--- config.mk ---
export PLATFORM = ihp-sg13g2
export DESIGN_NAME = lcd_frame_lock_ctrl
export DESIGN_NICKNAME = d
export VERILOG_FILES = /design/src/rtl/lcd_frame_lock_ctrl_pkg.sv /design/src/rtl/lcd_frame_lock_ctrl_sync_edge_detect.sv /design/src/rtl/lcd_frame_lock_ctrl.sv
export SDC_FILE = /design/constraint.sdc
export NUM_CORES = 1
export LEC_CHECK = 0
export BUFFER_PORTS_ARGS = -buffer_cell sg13g2_buf_2
export CAP_MARGIN = 20
export CORE_UTILIZATION = 58
export CTS_CLUSTER_SIZE = 4
export DETAILED_ROUTE_END_ITERATION = 16
export GPL_ROUTABILITY_DRIVEN = 0
export GPL_TIMING_DRIVEN = 0
export MAX_ROUTING_LAYER = Metal4
export PLACE_DENSITY = 0.87
export SLEW_MARGIN = 20
export SYNTH_ARGS = -nofsm -noshare
export SYNTH_HDL_FRONTEND = slang
export SYNTH_HIERARCHICAL = 1
export SYNTH_SLANG_ARGS = --single-unit
--- constraint.sdc ---
create_clock -name iw_clk -period 1.7 [get_ports iw_clk]
set_input_delay 0.085 -clock iw_clk [delete_from_list [all_inputs] [get_ports iw_clk]]
set_output_delay 0.085 -clock iw_clk [all_outputs]
set_load 0.03 [all_outputs]
--- src/rtl/lcd_frame_lock_ctrl_pkg.sv ---
`default_nettype none
// ============================================================================
// Module      : lcd_frame_lock_ctrl_pkg
// Description : Shared definitions for the HP54542C LCD-to-VGA path.
//               Holds the lock-controller state encoding, counter widths,
//               the VGA 640x480 timing constants used by the downstream
//               timing generator, and a small saturating-increment helper.
// Ports       : none (package)
// Revision    : 1.0 - initial release
// ============================================================================
package lcd_frame_lock_ctrl_pkg;

  // Lock controller states
  typedef enum logic [1:0] {
    S_SEARCH = 2'd0,
    S_VERIFY = 2'd1,
    S_LOCKED = 2'd2
  } lock_state_t;

  // Counter widths
  localparam int c_gap_w  = 19;
  localparam int c_line_w = 10;
  localparam int c_idx_w  = 9;
  localparam int c_err_w  = 8;

  // VGA 640x480 @ 60 Hz timing, shared with the timing generator
  localparam int c_vga_h_active = 640;
  localparam int c_vga_h_fporch = 16;
  localparam int c_vga_h_sync   = 96;
  localparam int c_vga_h_bporch = 48;
  localparam int c_vga_h_total  = c_vga_h_active + c_vga_h_fporch +
                                  c_vga_h_sync + c_vga_h_bporch;
  localparam int c_vga_v_active = 480;
  localparam int c_vga_v_fporch = 10;
  localparam int c_vga_v_sync   = 2;
  localparam int c_vga_v_bporch = 33;
  localparam int c_vga_v_total  = c_vga_v_active + c_vga_v_fporch +
                                  c_vga_v_sync + c_vga_v_bporch;

  // Line counter increment that sticks at all-ones
  function automatic logic [c_line_w-1:0] line_cnt_inc(
    input logic [c_line_w-1:0] cnt
  );
    return (&cnt) ? cnt : cnt + c_line_w'(1);
  endfunction

endpackage
`default_nettype wire

--- src/rtl/lcd_frame_lock_ctrl_sync_edge_detect.sv ---
`default_nettype none
// ============================================================================
// Module      : lcd_frame_lock_ctrl_sync_edge_detect
// Description : sync_edge_detect block. Two-flop synchronizer for an
//               asynchronous input followed by a registered rising-edge
//               detector. Usable for any asynchronous LCD control input.
//               The pulse is high for one clock, two clocks after the first
//               clock edge that samples the input high.
// Ports       : iw_clk    - clock
//               iw_rst_n  - synchronous active-low reset
//               iw_async  - asynchronous input
//               ow_pulse  - one-cycle rising-edge pulse (registered)
// Revision    : 1.0 - initial release
// ============================================================================
module lcd_frame_lock_ctrl_sync_edge_detect (
  input  logic iw_clk,
  input  logic iw_rst_n,
  input  logic iw_async,
  output logic ow_pulse
);

  logic r_meta;
  logic r_sync;
  logic r_sync_d;
  logic r_pulse;

  always_ff @(posedge iw_clk) begin
    if (!iw_rst_n) begin
      r_meta   <= 1'b0;
      r_sync   <= 1'b0;
      r_sync_d <= 1'b0;
      r_pulse  <= 1'b0;
    end else begin
      r_meta   <= iw_async;
      r_sync   <= r_meta;
      r_sync_d <= r_sync;
      r_pulse  <= r_sync & ~r_sync_d;
    end
  end

  assign ow_pulse = r_pulse;

endmodule
`default_nettype wire

--- src/rtl/lcd_frame_lock_ctrl.sv ---
`default_nettype none
// ============================================================================
// Module      : lcd_frame_lock_ctrl
// Description : LCD frame lock controller. Classifies synchronized LCD
//               line-sync edges as line or frame starts by the idle gap
//               before them, checks each frame's line count, and runs a
//               SEARCH / VERIFY / LOCKED state machine. The VGA timing
//               generator is held in reset until lock, and released on a
//               verified frame boundary.
// Ports       : iw_clk          - pixel clock
//               iw_rst_n        - synchronous active-low reset
//               iw_sync         - raw LCD line sync (asynchronous)
//               ow_locked       - high while locked
//               ow_gen_rst      - holds the VGA timing generator in reset
//               ow_frame_start  - frame-start pulse while locked
//               ow_line_start   - line-start pulse while locked
//               ow_line_idx     - line index within the frame
//               ow_err_cnt      - saturating count of lock-loss events
// Revision    : 1.0 - initial release
// ============================================================================
module lcd_frame_lock_ctrl
  import lcd_frame_lock_ctrl_pkg::*;
#(
  parameter int p_vpixels_active = 480,
  parameter int p_gap_min        = 1000,
  parameter int p_frame_timeout  = 450000,
  parameter int p_max_errs       = 2
) (
  input  logic               iw_clk,
  input  logic               iw_rst_n,
  input  logic               iw_sync,
  output logic               ow_locked,
  output logic               ow_gen_rst,
  output logic               ow_frame_start,
  output logic               ow_line_start,
  output logic [c_idx_w-1:0] ow_line_idx,
  output logic [c_err_w-1:0] ow_err_cnt
);

  localparam logic [c_gap_w-1:0]  c_gap_min    = c_gap_w'(p_gap_min);
  localparam logic [c_gap_w-1:0]  c_timeout    = c_gap_w'(p_frame_timeout);
  localparam logic [c_gap_w-1:0]  c_timeout_m1 = c_gap_w'(p_frame_timeout - 1);
  localparam logic [c_line_w-1:0] c_good_lines = c_line_w'(p_vpixels_active - 1);
  localparam logic [c_line_w-1:0] c_idx_lim    = c_line_w'((1 << c_idx_w) - 1);
  localparam logic [c_err_w-1:0]  c_max_errs   = c_err_w'(p_max_errs);

  // --------------------------------------------------------------------------
  // Input conditioning
  // --------------------------------------------------------------------------
  logic w_edge;

  lcd_frame_lock_ctrl_sync_edge_detect u_sync_edge (
    .iw_clk   (iw_clk),
    .iw_rst_n (iw_rst_n),
    .iw_async (iw_sync),
    .ow_pulse (w_edge)
  );

  // --------------------------------------------------------------------------
  // Registers
  // --------------------------------------------------------------------------
  lock_state_t         r_state;
  logic [c_gap_w-1:0]  r_gap;
  logic [c_line_w-1:0] r_line_cnt;
  logic [c_err_w-1:0]  r_bad_cnt;
  logic [c_err_w-1:0]  r_err_cnt;
  logic                r_locked;
  logic                r_gen_rst;
  logic                r_frame_start;
  logic                r_line_start;
  logic [c_idx_w-1:0]  r_line_idx;

  // --------------------------------------------------------------------------
  // Edge classification and timeout
  // --------------------------------------------------------------------------
  logic w_frame_edge;
  logic w_line_edge;
  logic w_timeout;
  logic w_good_frame;

  assign w_frame_edge = w_edge && (r_gap > c_gap_min);
  assign w_line_edge  = w_edge && !w_frame_edge;
  // An edge arriving in the cycle the counter would hit the limit wins.
  assign w_timeout    = !w_edge && (r_gap == c_timeout_m1);
  assign w_good_frame = (r_line_cnt == c_good_lines);

  // --------------------------------------------------------------------------
  // Line counter next value and the index presented downstream
  // --------------------------------------------------------------------------
  logic [c_line_w-1:0] w_line_nxt;
  logic [c_idx_w-1:0]  w_idx_nxt;

  always_comb begin
    w_line_nxt = r_line_cnt;
    if (w_frame_edge) begin
      w_line_nxt = '0;
    end else if (w_line_edge) begin
      w_line_nxt = line_cnt_inc(r_line_cnt);
    end
  end

  // The index port is narrower than the counter; clamp rather than wrap.
  assign w_idx_nxt = (w_line_nxt > c_idx_lim) ? '1 : w_line_nxt[c_idx_w-1:0];

  // --------------------------------------------------------------------------
  // Lock state machine: next state and bookkeeping
  // --------------------------------------------------------------------------
  lock_state_t        w_state_nxt;
  logic [c_err_w-1:0] w_bad_nxt;
  logic [c_err_w-1:0] w_bad_inc;
  logic               w_err_inc;
  logic               w_lock_nxt;

  assign w_bad_inc = r_bad_cnt + c_err_w'(1);

  always_comb begin
    w_state_nxt = r_state;
    w_bad_nxt   = r_bad_cnt;
    w_err_inc   = 1'b0;
    case (r_state)
      S_SEARCH: begin
        w_bad_nxt = '0;
        if (w_frame_edge) begin
          w_state_nxt = S_VERIFY;
        end
      end
      S_VERIFY: begin
        w_bad_nxt = '0;
        if (w_timeout) begin
          w_state_nxt = S_SEARCH;
        end else if (w_frame_edge && w_good_frame) begin
          w_state_nxt = S_LOCKED;
        end
      end
      S_LOCKED: begin
        if (w_timeout) begin
          w_state_nxt = S_SEARCH;
          w_bad_nxt   = '0;
          w_err_inc   = 1'b1;
        end else if (w_frame_edge) begin
          if (w_good_frame) begin
            w_bad_nxt = '0;
          end else if (w_bad_inc >= c_max_errs) begin
            w_state_nxt = S_SEARCH;
            w_bad_nxt   = '0;
            w_err_inc   = 1'b1;
          end else begin
            w_bad_nxt = w_bad_inc;
          end
        end
      end
      default: begin
        w_state_nxt = S_SEARCH;
        w_bad_nxt   = '0;
      end
    endcase
  end

  // Outputs are decoded from the next state so that lock gain and lock loss
  // take effect in the cycle right after the deciding edge; this also makes
  // the generator-reset release coincide with the first frame_start pulse.
  assign w_lock_nxt = (w_state_nxt == S_LOCKED);

  // --------------------------------------------------------------------------
  // Sequential state
  // --------------------------------------------------------------------------
  always_ff @(posedge iw_clk) begin
    if (!iw_rst_n) begin
      r_state       <= S_SEARCH;
      r_gap         <= '0;
      r_line_cnt    <= '0;
      r_bad_cnt     <= '0;
      r_err_cnt     <= '0;
      r_locked      <= 1'b0;
      r_gen_rst     <= 1'b1;
      r_frame_start <= 1'b0;
      r_line_start  <= 1'b0;
      r_line_idx    <= '0;
    end else begin
      r_state    <= w_state_nxt;
      r_line_cnt <= w_line_nxt;
      r_bad_cnt  <= w_bad_nxt;

      if (w_edge) begin
        r_gap <= '0;
      end else if (r_gap < c_timeout) begin
        r_gap <= r_gap + c_gap_w'(1);
      end

      if (w_err_inc && (r_err_cnt != '1)) begin
        r_err_cnt <= r_err_cnt + c_err_w'(1);
      end

      r_locked      <= w_lock_nxt;
      r_gen_rst     <= !w_lock_nxt;
      r_line_start  <= w_lock_nxt && w_edge;
      r_frame_start <= w_lock_nxt && w_frame_edge;
      r_line_idx    <= w_lock_nxt ? w_idx_nxt : '0;
    end
  end

  assign ow_locked      = r_locked;
  assign ow_gen_rst     = r_gen_rst;
  assign ow_frame_start = r_frame_start;
  assign ow_line_start  = r_line_start;
  assign ow_line_idx    = r_line_idx;
  assign ow_err_cnt     = r_err_cnt;

endmodule
`default_nettype wire

Word level (Yosys, flattened, before mapping)
Index checks and enable logic that the tools add are counted.
{"block": "classes", "n_addsub": 4, "mul": 0, "div": 0, "magnitude_cmp": 4, "n_eq_ne": 6, "shifts": 0, "n_mux": 19, "n_bitwise": 4, "reduce_logical": 15}
{"operator": "10-bit two-way mux", "n": 3}
{"operator": "19-bit by 1-bit adder with 19-bit output (second input constant)", "n": 1}
{"operator": "19-bit equality test (second input constant)", "n": 1}
{"operator": "19-bit by 10-bit > comparator with 1-bit output (second input constant)", "n": 1}
{"operator": "19-bit < comparator (second input constant)", "n": 1}
{"operator": "8-bit by 1-bit adder with 8-bit output (second input constant)", "n": 2}
{"operator": "8-bit two-way mux", "n": 2}
{"operator": "2-bit two-way mux", "n": 7}
{"operator": "10-bit by 1-bit adder with 10-bit output (second input constant)", "n": 1}
{"operator": "10-bit by 9-bit equality test with 1-bit output (second input constant)", "n": 1}
{"operator": "10-bit by 9-bit > comparator with 1-bit output (second input constant)", "n": 1}
{"operator": "10-bit AND reduction", "n": 1}
{"operator": "9-bit two-way mux", "n": 1}
{"operator": "8-bit by 2-bit greater-or-equal comparator with 1-bit output (second input constant)", "n": 1}
{"operator": "8-bit inequality test (second input constant)", "n": 1}
{"operator": "1-bit logical AND", "n": 7}
{"operator": "2-bit case mux with 3 select lines", "n": 1}
{"operator": "1-bit two-way mux", "n": 5}
{"operator": "2-bit equality test (second input constant)", "n": 2}
{"operator": "1-bit zero test", "n": 3}
{"operator": "1-bit inverter", "n": 3}
{"operator": "3-bit OR reduction", "n": 1}
{"operator": "2-bit by 1-bit equality test with 1-bit output (second input constant)", "n": 1}
{"operator": "2-bit zero test", "n": 1}
{"operator": "other kinds (3)", "n": 3}
{"block": "totals", "regBits": 64, "latch_bits": 0, "ram_bits": 0, "mem_bits_ro": 0, "input_bits": 3, "output_inout_bits": 21, "elab_cells": 66, "n_memories": 0}

Logic depth before layout (Yosys ltp)
Gate-level depths: netlist (run 1).
{"block": "logic_depth", "ltp_word": 9, "depth_mapped": 8, "depth_no_buf": 6}

Cells and area by module
The synthesis (run 1) kept the hierarchy.
{"mod": "lcd_frame_lock_ctrl", "n_inst": 1, "cells_each": 306, "area_each_um2": 5036.7, "seq_area_each_um2": 2547.4}
{"mod": "lcd_frame_lock_ctrl_sync_edge_detect", "n_inst": 1, "cells_each": 9, "area_each_um2": 244.9, "seq_area_each_um2": 196.0}

Least setup slack after synthesis (run 1)
No wires, ideal clock.
{"block": "synth_timing", "path_kind": "reg2reg", "from": "register r_gap[17]", "to": "register r_err_cnt[3], in the netlist ow_err_cnt[3]", "setup_time_ps": 122, "t_arrival_ps": 1277, "t_required_ps": 1578, "path_slack_ps": 301, "path_stages_with_launch": 8, "path_buffers": 1, "period_less_slack_ps": 1399, "cell_sequence": "dfrbpq_1 nand4_1 buf_2 nor4_2 and4_2 a22oi_1 nor4_1 mux2_1"}
{"block": "synth_via", "elab_chain_len": 6, "elab_cells_between_ends": 8, "classes_between": "order compare (1); eq/ne (1); mux (3); reduce/logical (3)"}
{"element": "from (decl)", "line_no": "lcd_frame_lock_ctrl.sv:63", "rtl": "logic [c_gap_w-1:0] r_gap;"}
{"element": "from (signal assigned)", "line_no": "lcd_frame_lock_ctrl.sv:187", "rtl": "r_gap <= r_gap + c_gap_w'(1);"}
{"element": "19-bit by 10-bit > comparator with 1-bit output", "line_no": "lcd_frame_lock_ctrl.sv:81", "rtl": "assign w_frame_edge = w_edge && (r_gap > c_gap_min);"}
{"element": "1-bit logical AND", "line_no": "lcd_frame_lock_ctrl.sv:81"}
{"element": "1-bit two-way mux", "line_no": "lcd_frame_lock_ctrl.sv:140", "rtl": "end else if (w_frame_edge) begin"}
{"element": "1-bit two-way mux (*)", "line_no": "lcd_frame_lock_ctrl.sv:136", "rtl": "if (w_timeout) begin"}
{"element": "1-bit two-way mux (*)", "line_no": "lcd_frame_lock_ctrl.sv:120", "rtl": "case (r_state)"}
{"element": "1-bit logical AND (*)", "line_no": "lcd_frame_lock_ctrl.sv:190", "rtl": "if (w_err_inc && (r_err_cnt != '1)) begin"}
{"element": "to (signal assigned)", "line_no": "lcd_frame_lock_ctrl.sv:191", "rtl": "r_err_cnt <= r_err_cnt + c_err_w'(1);"}
{"element": "to (decl)", "line_no": "lcd_frame_lock_ctrl.sv:66", "rtl": "logic [c_err_w-1:0] r_err_cnt;"}
Mark *: on every way between the ends. The rest lies on a longest branch, timed or not.
A chain may end at the register's enable or synchronous reset.

Final worst setup path (run 1)
{"block": "layout_timing", "from": "register r_gap[18]", "to": "register r_line_cnt[8]"}
{"block": "layout_via", "elab_chain_len": 6}
{"element": "19-bit by 10-bit > comparator with 1-bit output (*)", "line_no": "lcd_frame_lock_ctrl.sv:81"}
{"element": "1-bit logical AND (*)", "line_no": "lcd_frame_lock_ctrl.sv:81"}
{"element": "1-bit zero test", "line_no": "lcd_frame_lock_ctrl.sv:82", "rtl": "assign w_line_edge = w_edge && !w_frame_edge;"}
{"element": "1-bit logical AND", "line_no": "lcd_frame_lock_ctrl.sv:82"}
{"element": "10-bit two-way mux", "line_no": "lcd_frame_lock_ctrl.sv:97", "rtl": "end else if (w_line_edge) begin"}
{"element": "10-bit two-way mux (*)", "line_no": "lcd_frame_lock_ctrl.sv:95", "rtl": "if (w_frame_edge) begin"}
{"element": "to (signal assigned)", "line_no": "lcd_frame_lock_ctrl.sv:181", "rtl": "r_line_cnt <= w_line_nxt;"}
{"element": "to (decl)", "line_no": "lcd_frame_lock_ctrl.sv:64", "rtl": "logic [c_line_w-1:0] r_line_cnt;"}
Marked as above.

==> impl_metrics.env, run 1 <==
export IMPL_cts_tree="done"
export IMPL_area_growth_pct=17.9
export IMPL_critPathLaunchType="flop"
export IMPL_drt_iter0_drc=198
export IMPL_nets=428
export IMPL_placementRows=24
export IMPL_wl_metal4_um=431
export IMPL_die_x_um=130
export IMPL_setup_viol=0
export IMPL_worstPathRequired_ps=1790
export IMPL_yosysUniqueCellTypes=36
export IMPL_grt_pass1_wl_mm=14.3
export IMPL_reg2reg_from="r_gap[18]"
export IMPL_clk_latency_ps=230
export IMPL_htree_levels=3
export IMPL_synth_top_cell_area_share=0.519
export IMPL_vias=2526
export IMPL_tap_cells=0
export IMPL_grt_max_degree=9
export IMPL_end_kind="flop"
export IMPL_drt_wl_total_mm=8.60
export IMPL_dp_hpwl_mm=6.44
export IMPL_p_total_uw=2300
export IMPL_grt_pass1_vias=2456
export IMPL_ios=24
export IMPL_firstDrtPassIters=4
export IMPL_cts_inserted_buffers=9
export IMPL_syn_area_um2=5280
export IMPL_top_layer_used="Metal4"
export IMPL_power_density_nw_per_um2=369
export IMPL_coreArea_um2=8620
export IMPL_overflow=0
export IMPL_fanout_violations=0
export IMPL_cts_root_buf="buf_4"
export IMPL_drcViolationCount=0
export IMPL_cp_arrival_ps=1680
export IMPL_startpoint="r_gap[18]"
export IMPL_worstMarginPinSlew_ps=367
export IMPL_synth_area_leaders="dfrbpq_1 (52%), a21oi_1 (6.4%), o21ai_1 (5.2%)"
export IMPL_synth_seq_cells=56
export IMPL_hold_path_class="in -> reg"
export IMPL_cts_sinks=56
export IMPL_post_drt_wl_per_cell_um=20.3
export IMPL_slew_headroom=0.854
export IMPL_cap_violations=0
export IMPL_ant_nets=0
export IMPL_hold_viol=0
export IMPL_dr_wl_metal3_mm=3.41
export IMPL_holdWs_ps=40.3
export IMPL_port_buffers=23
export IMPL_drive_gt1_frac=0.135
export IMPL_initial_core_util=0.613
export IMPL_post_route_util=0.722
export IMPL_fin_setup_tns_ps=0
export IMPL_yosys_warnings=4
export IMPL_slew_violations=0
export IMPL_ir_worst_vdd_v=0.00287
export IMPL_final_period_utilization=0.937
export IMPL_hp_start="iw_rst_n"
export IMPL_clock_skew_ps=7.03
export IMPL_via_per_inst=5.97
export IMPL_syn_mean_instance_area_um2=16.8
export IMPL_status="finished clean"
export IMPL_postSynthCellCount=315
export IMPL_crit_type="reg -> reg"
export IMPL_yosysSeqAreaShare=0.519
export IMPL_fillers=401
export IMPL_rsz0062_at_grt="false"
export IMPL_crit_fanout=8
export IMPL_die_h_um=130
export IMPL_power_leakage_uw=0.176
export IMPL_dieArea_um2=17000
export IMPL_period_needed_ps=1590
export IMPL_wl_metal2_mm=4.76
export IMPL_max_freq_mhz=628
export IMPL_synth_area_leader_cell="dfrbpq_1"
export IMPL_clkTransAtPathRegs_ps=50
export IMPL_gr_usage_all_layers=0.0999
export IMPL_cts_buffer_depth=2
export IMPL_antenna_found_initial=0
export IMPL_diodes=0
-- metal layers --
metal / vias up / global-route usage
Metal4: 0 / 0.00219
Metal5: - / -
Metal2: 1108 / 0.196
Metal3: 87 / 0.101
Metal1: 1331 / -
-- what timing repair did --
action	CTS	global route
pin swaps	5	5
hold endpoints to repair	1	0
setup buffers	6	6
gates resized for setup	1	5
hold buffers	1	0
endpoints found under the setup margin	10	20
-- registers in the layout, summed over array words and instances (netlist names) --
| signal | flops |
|---|---|
| u_sync_edge/r_sync_d | 1 |
| r_bad_cnt | 1 |
| u_sync_edge/r_sync | 1 |
| r_line_cnt | 10 |
| ow_frame_start | 1 |
| ow_err_cnt | 8 |
| r_state | 2 |
| r_gap | 19 |
| u_sync_edge/ow_pulse | 1 |
| ow_gen_rst | 1 |
| ow_line_start | 1 |
| ow_line_idx | 9 |
| u_sync_edge/r_meta | 1 |
-- per-stage QoR --
| stage | cells | setup WS (ps) | cell area, um2 |
|---|---|---|---|
| finish | 423 | 108 | 6230 |
| global route | 423 | 1.02 | 6230 |
| CTS | 417 | 13.1 | 6150 |
| detailed placement | 401 | -16.9 | 5950 |
| global placement | 392 | 159 | 5880 |
| floorplan | 369 | 301 | 5670 |
-- cell usage after synthesis --
cell type,instances
nor3_2,1
nand3b_1,2
xnor2_1,3
or2_1,3
xor2_1,6
and3_2,1
inv_1,21
and2_1,7
a221oi_1,3
buf_1,4
nor2b_2,1
nand4_1,11
nor4_1,6
a21oi_1,37
a22oi_1,1
and2_2,1
o21ai_1,30
or3_1,12
nor4_2,2
nand3_1,13
nor3_1,11
a21o_1,2
dfrbpq_1,56
mux2_1,3
buf_2,4
nand2b_1,2
nand2_1,15
nor2_1,31
or4_1,2
buf_8,2
and4_1,7
tiehi,2
and4_2,1
and3_1,9
a21oi_2,2
buf_4,1
-- final cells by class --
class	instances	area [um2]	share of cell area
plain buffers	11	127	0.0204
clock buffers	9	131	0.0210
inverters	21	114	0.0184
multi-input cells	225	2300	0.370
flip-flops and latches	56	2750	0.441
tie cells	56	406	0.0653
repair buffers	45	397	0.0638
-- worst max-delay path, cell delays in order (launching register included) --
cell	delay (ps)
dfrbpq_1	220
nor4_2	190
and3_1	170
and4_1	170
buf_2	110
buf_8	80
buf_2	110
nand4_1	190
a221oi_1	190
-- cells by family after synthesis --
group / synth area share
AO/OA/AOI/OAI: 0.136
buffers and inverters: 0.0457
multiplexers: 0.0103
other: 0.00275
XOR/XNOR: 0.0247
flip-flops: 0.519
AND/OR/NAND/NOR: 0.261
-- placed cells by master (no fill, tap or decap), drive strengths merged --
cell type / count
nor2b: 1
or4: 2
a22oi: 1
dlygate4sd3: 1
nor3: 12
or3: 12
a21o: 2
nand3: 13
and3: 10
mux2: 3
a221oi: 3
xnor2: 3
a21oi: 39
o21ai: 30
nor2: 31
nand2: 15
nor4: 8
and2: 8
nand3b: 2
inv: 21
buf: 64
xor2: 6
nand2b: 2
nand4: 11
or2: 3
and4: 8
tiehi: 56
dfrbpq: 56
-- path summary, 6_finish.rpt --
kind	to	slack (ps)	cells past startpoint
setup / recovery	r_line_cnt[8]	110	8
hold / removal	u_sync_edge/r_meta	40	2
setup reg to reg	r_line_cnt[8]	110	8
hold reg to reg	u_sync_edge/ow_pulse	230	1
-- where the power goes --
group | internal, uW | total, uW | switching [uW]
logic | 15.4 | 50.9 | 35.5
registers | 1780 | 1790 | 6.42
clock network | 195 | 459 | 264
total | 1990 | 2300 | 306
Note: power is estimated with default switching activity, not from simulation.
==> inputs of run 2 (changes only) <==
MAX_ROUTING_LAYER = unset   (was Metal4)
==> impl_metrics.env, run 2 (same netlist as run 1, synthesis figures left out) <==
export IMPL_cts_root_buf="buf_4"
export IMPL_ir_worst_vdd_v=0.00330
export IMPL_switching_share=0.134
export IMPL_vias=2513
export IMPL_cell_internal_pwr_uw=1990
export IMPL_layout_commonest_cell="tiehi"
export IMPL_diodes=0
export IMPL_clk_latency_ps=240
export IMPL_grt_pass1_vias=2442
export IMPL_coreArea_um2=8620
export IMPL_rrSetupSlack_ps=110
export IMPL_fin_area_um2=6240
export IMPL_p_switching_uw=308
export IMPL_tap_cells=0
export IMPL_crit_type="reg -> reg"
export IMPL_hold_viol=0
export IMPL_worstPathRequired_ps=1790
export IMPL_htree_levels=3
export IMPL_final_period_utilization=0.934
export IMPL_seqPwrFrac=0.777
export IMPL_end_kind="flop"
export IMPL_clock_skew_ps=7.26
export IMPL_ant_nets=0
export IMPL_layout_common_cells="tiehi (56), dfrbpq_1 (54), a21oi_1 (37), nor2_1 (31)"
export IMPL_post_route_util=0.723
export IMPL_ios=24
export IMPL_drt_iter0_drc=153
export IMPL_clkPwrFrac=0.200
export IMPL_power_leakage_uw=0.176
export IMPL_slew_violations=0
export IMPL_overflow=0
export IMPL_cts_sinks=56
export IMPL_setup_viol=0
export IMPL_power_density_nw_per_um2=369
export IMPL_drive_gt1_frac=0.137
export IMPL_wl_metal4_um=350
export IMPL_nets=428
export IMPL_grt_pass1_wl_mm=14.3
export IMPL_cts_inserted_buffers=9
export IMPL_busiest_layer="Metal2"
export IMPL_grt_util_metal4=0.00219
export IMPL_worstHoldPathCells=2
export IMPL_fillers=395
export IMPL_area_growth_pct=18.1
export IMPL_placementRows=24
export IMPL_slew_headroom=0.854
export IMPL_gr_usage_all_layers=0.0715
export IMPL_cp_arrival_ps=1680
export IMPL_startpoint="r_gap[18]"
export IMPL_multi_input_area_um2=2320
export IMPL_use_metal2=0.195
export IMPL_via_per_inst=5.94
export IMPL_dr_wl_metal3_mm=3.41
export IMPL_reg2reg_from="r_gap[18]"
export IMPL_final_seq_area_um2=2750
export IMPL_worstMarginPinSlew_ps=366
export IMPL_critPathLaunchType="flop"
export IMPL_cap_violations=0
export IMPL_post_drt_wl_per_cell_um=20.3
export IMPL_die_h_um=130
export IMPL_metal3_usage=0.101
export IMPL_largest_reg_flops=19
export IMPL_drt_wl_total_mm=8.60
export IMPL_max_freq_mhz=630
export IMPL_hold_path_class="in -> reg"
export IMPL_cts_buffer_depth=2
export IMPL_rsz0062_at_grt="false"
export IMPL_fanout_violations=0
export IMPL_hp_start="iw_rst_n"
export IMPL_regMostFlops="r_gap"
export IMPL_firstDrtPassIters=4
export IMPL_dieArea_um2=17000
export IMPL_status="finished clean"
export IMPL_port_buffers=23
export IMPL_fin_setup_tns_ps=0
export IMPL_placed_area_um2=5950
export IMPL_clkTransAtPathRegs_ps=50
export IMPL_crit_fanout=8
export IMPL_drcViolationCount=0
export IMPL_r2r_end="r_line_cnt[8]"
export IMPL_grt_max_degree=9
export IMPL_period_needed_ps=1590
export IMPL_hold_end="u_sync_edge/r_meta"
export IMPL_combPwrFrac=0.022
export IMPL_initial_core_util=0.613
export IMPL_wl_metal2_mm=4.84
export IMPL_rr_worst_depth=8
export IMPL_die_x_um=130
export IMPL_cts_tree="done"
export IMPL_antenna_found_initial=0
export IMPL_dp_hpwl_mm=6.44
export IMPL_holdWs_ps=36.2
==> run 2: worst max-delay path, cell delays in order (launching register included) <==
cell and delay (ps):
dfrbpq_1 220, nor4_2 190, and3_1 170, and4_1 170, buf_2 110, buf_8 80, buf_2 120, nand4_1 190
a221oi_1 190
==> run 2: area by class of cell <==
class / count / area share
Inverter: 21 / 0.0183
Clock buffer: 9 / 0.0209
Tie cell: 56 / 0.0652
Sequential cell: 56 / 0.440
Multi-Input combinational cell: 225 / 0.371
Buffer: 11 / 0.0204
Timing Repair Buffer: 45 / 0.0637
==> run 2: power groups by stage <==
stage          Combinational (uW)  Sequential, uW  Clock, uW
2_1_floorplan                34.2            1810          0
3_3_place_gp                 43.2            1810          0
3_5_place_dp                 46.1            1810          0
4_1_cts                      47.7            1790        480
5_1_grt                      58.6            1790        523
6_report                     51.0            1790        461
==> run 2: how the worst max path moves through the flow <==
stage / to / slack, ps / depth (start not counted)
2_1_floorplan: ow_err_cnt[3] / 300 / 7
3_3_place_gp: ow_err_cnt[3] / 160 / 6
3_5_place_dp: r_gap[15] / -20 / 8
4_1_cts: ow_err_cnt[1] / 10 / 9
5_1_grt: r_line_cnt[8] / 9 / 8
6_report: r_line_cnt[8] / 110 / 8
==> run 2: what timing repair did <==
action | 4_1_cts | 5_1_grt
gates resized for setup | 1 | 6
setup buffers | 6 | 6
pin swaps | 5 | 5
hold endpoints to repair | 1 | 0
hold buffers | 1 | 0
endpoints found under the setup margin | 10 | 20
==> run 2: layer usage <==
layer | vias to the layer above | share of wire
Metal1 | 1332 | -
Metal2 | 1109 | 0.56
Metal3 | 72 | 0.40
Metal4 | 0 | 0.041
Metal5 | - | 0
==> run 2: through the flow <==
step / worst slack (ps) / std cells / power (uW)
floorplan: 301 / 369 / 1850
CTS: 13.1 / 417 / 2310
finish: 112 / 423 / 2300
detailed placement: -16.9 / 401 / 1860
global route: 9.22 / 423 / 2370
global placement: 159 / 392 / 1860
==> inputs of run 3 (changes only) <==
BUFFER_PORTS_ARGS = unset   (was -buffer_cell sg13g2_buf_2)
CTS_CLUSTER_SIZE = 8   (was 4)
DONT_BUFFER_PORTS = 1   (was unset)
PLACE_DENSITY = 0.84   (was 0.87)
SKIP_CTS_REPAIR_TIMING = 1   (was unset)
==> impl_metrics.env, run 3 (same netlist as run 1, synthesis figures left out) <==
export IMPL_critPathLaunchType="flop"
export IMPL_diodes=0
export IMPL_p_switching_uw=310
export IMPL_tap_cells=0
export IMPL_seqPwrFrac=0.777
export IMPL_wl_metal4_um=259
export IMPL_setup_viol=0
export IMPL_post_drt_wl_per_cell_um=20.4
export IMPL_cp_common_cell="buf_2"
export IMPL_hold_viol=0
export IMPL_power_density_nw_per_um2=384
export IMPL_period_needed_ps=1620
export IMPL_post_route_util=0.695
export IMPL_final_period_utilization=0.951
export IMPL_cts_sinks=56
export IMPL_dp_hpwl_mm=6.07
export IMPL_power_leakage_uw=0.187
export IMPL_coreArea_um2=8620
export IMPL_placementRows=24
export IMPL_layout_commonest_cell="tiehi"
export IMPL_dieArea_um2=17000
export IMPL_drive_gt1_frac=0.0802
export IMPL_cts_root_buf="buf_4"
export IMPL_via_per_inst=6.07
export IMPL_cap_violations=0
export IMPL_cell_internal_pwr_uw=1990
export IMPL_grt_pass1_wl_mm=13.2
export IMPL_worst_path_max_delay_cell="dfrbpq_1"
export IMPL_rr_worst_depth=9
export IMPL_drcViolationCount=0
export IMPL_crit_type="reg -> reg"
export IMPL_area_growth_pct=13.5
export IMPL_vias=2420
export IMPL_end_kind="flop"
export IMPL_ant_nets=0
export IMPL_worstPathRequired_ps=1800
export IMPL_firstDrtPassIters=4
export IMPL_cts_buffer_depth=2
export IMPL_clkTransAtPathRegs_ps=50
export IMPL_ir_worst_vdd_v=0.00374
export IMPL_worstHoldPathCells=3
export IMPL_grt_max_degree=9
export IMPL_die_x_um=130
export IMPL_placed_area_um2=5740
export IMPL_nets=404
export IMPL_fin_area_um2=5990
export IMPL_path_cells="nor4_2, and3_1, and4_1, buf_2, buf_8, buf_2, nand4_1, buf_2, a21oi_1"
export IMPL_gr_usage_all_layers=0.0660
export IMPL_fillers=414
export IMPL_regMostFlops="r_gap"
export IMPL_combPwrFrac=0.021
export IMPL_grt_pass1_vias=2334
export IMPL_die_h_um=130
export IMPL_reg2reg_from="r_gap[18]"
export IMPL_holdWs_ps=77.1
export IMPL_fanout_violations=0
export IMPL_startpoint="r_gap[18]"
export IMPL_drt_iter0_drc=185
export IMPL_layout_common_cells="tiehi (56), dfrbpq_1 (53), a21oi_1 (37), nor2_1 (31), o21ai_1 (30)"
export IMPL_clock_skew_ps=4.18
export IMPL_initial_core_util=0.613
export IMPL_slew_violations=0
export IMPL_port_buffers=0
export IMPL_cp_arrival_ps=1720
export IMPL_clk_latency_ps=230
export IMPL_cts_inserted_buffers=9
export IMPL_dr_wl_metal3_mm=3.37
export IMPL_max_freq_mhz=618
export IMPL_switching_share=0.135
export IMPL_rsz0062_at_grt="false"
export IMPL_cpPeakStageDelay_ps=230
export IMPL_overflow=0
export IMPL_slew_headroom=0.859
export IMPL_ios=24
export IMPL_crit_fanout=8
export IMPL_largest_reg_flops=19
export IMPL_multi_input_area_um2=2280
export IMPL_cts_tree="done"
export IMPL_hp_start="iw_rst_n"
export IMPL_antenna_found_initial=0
export IMPL_drt_wl_total_mm=8.15
export IMPL_p_total_uw=2300
export IMPL_final_seq_area_um2=2750
export IMPL_wl_metal2_mm=4.52
export IMPL_htree_levels=3
export IMPL_status="finished clean"
export IMPL_clkPwrFrac=0.202
export IMPL_hold_path_class="in -> reg"
export IMPL_worstMarginPinSlew_ps=354
## run 3: changes by cell type in the layout (fill, tap and decap cells not counted)
cell	change
nor4_1	+3
dlygate4sd3_1	+1
buf_1	-1
buf_4	-1
buf_2	-23
nor4_2	-3
dfrbpq_1	-1
dfrbpq_2	+1
## run 3: per-layer routing
metal | part of all wire | track usage
Metal5 | 0.00012 | 0
Metal3 | 0.41 | 0.0964
Metal2 | 0.55 | 0.178
Metal4 | 0.032 | 0
## run 3: per-stage QoR
stage	setup TNS [ps]	setup WS, ps	instances
final	0	83.0	399
after global routing	0	3.07	399
after CTS	-411	-98.7	387
after detailed placement	-236	-75.6	378
after global placement	0	168	369
after floorplan	0	301	369
## run 3: final cells by class
type / count / share of cell area
Multi-Input combinational cell: 225 / 0.381
Timing Repair Buffer: 21 / 0.0306
Buffer: 11 / 0.0212
Inverter: 21 / 0.0191
Clock buffer: 9 / 0.0218
Sequential cell: 56 / 0.459
Tie cell: 56 / 0.0678
## run 3: power groups by stage
stage / logic (uW) / registers [uW] / clock network (uW)
floorplan: 34.2 / 1810 / 0
global placement: 40.5 / 1810 / 0
detailed placement: 43.3 / 1810 / 0
CTS: 43.6 / 1790 / 476
global route: 57.6 / 1790 / 522
finish: 48.9 / 1790 / 465
## run 3: worst paths after layout
check | end | slack [ps]
setup / recovery | r_line_cnt[3] | 80
hold / removal | ow_err_cnt[4] | 80
setup reg to reg | r_line_cnt[3] | 80
hold reg to reg | u_sync_edge/ow_pulse | 240
## run 3: critical path, delay by kind of cell (launching register included)
kind,cells,cell delay [ps]
AOI/OAI and AO/OA,1,90
buffers and inverters,4,440
and+or+nand+nor,4,730
DFF,1,230
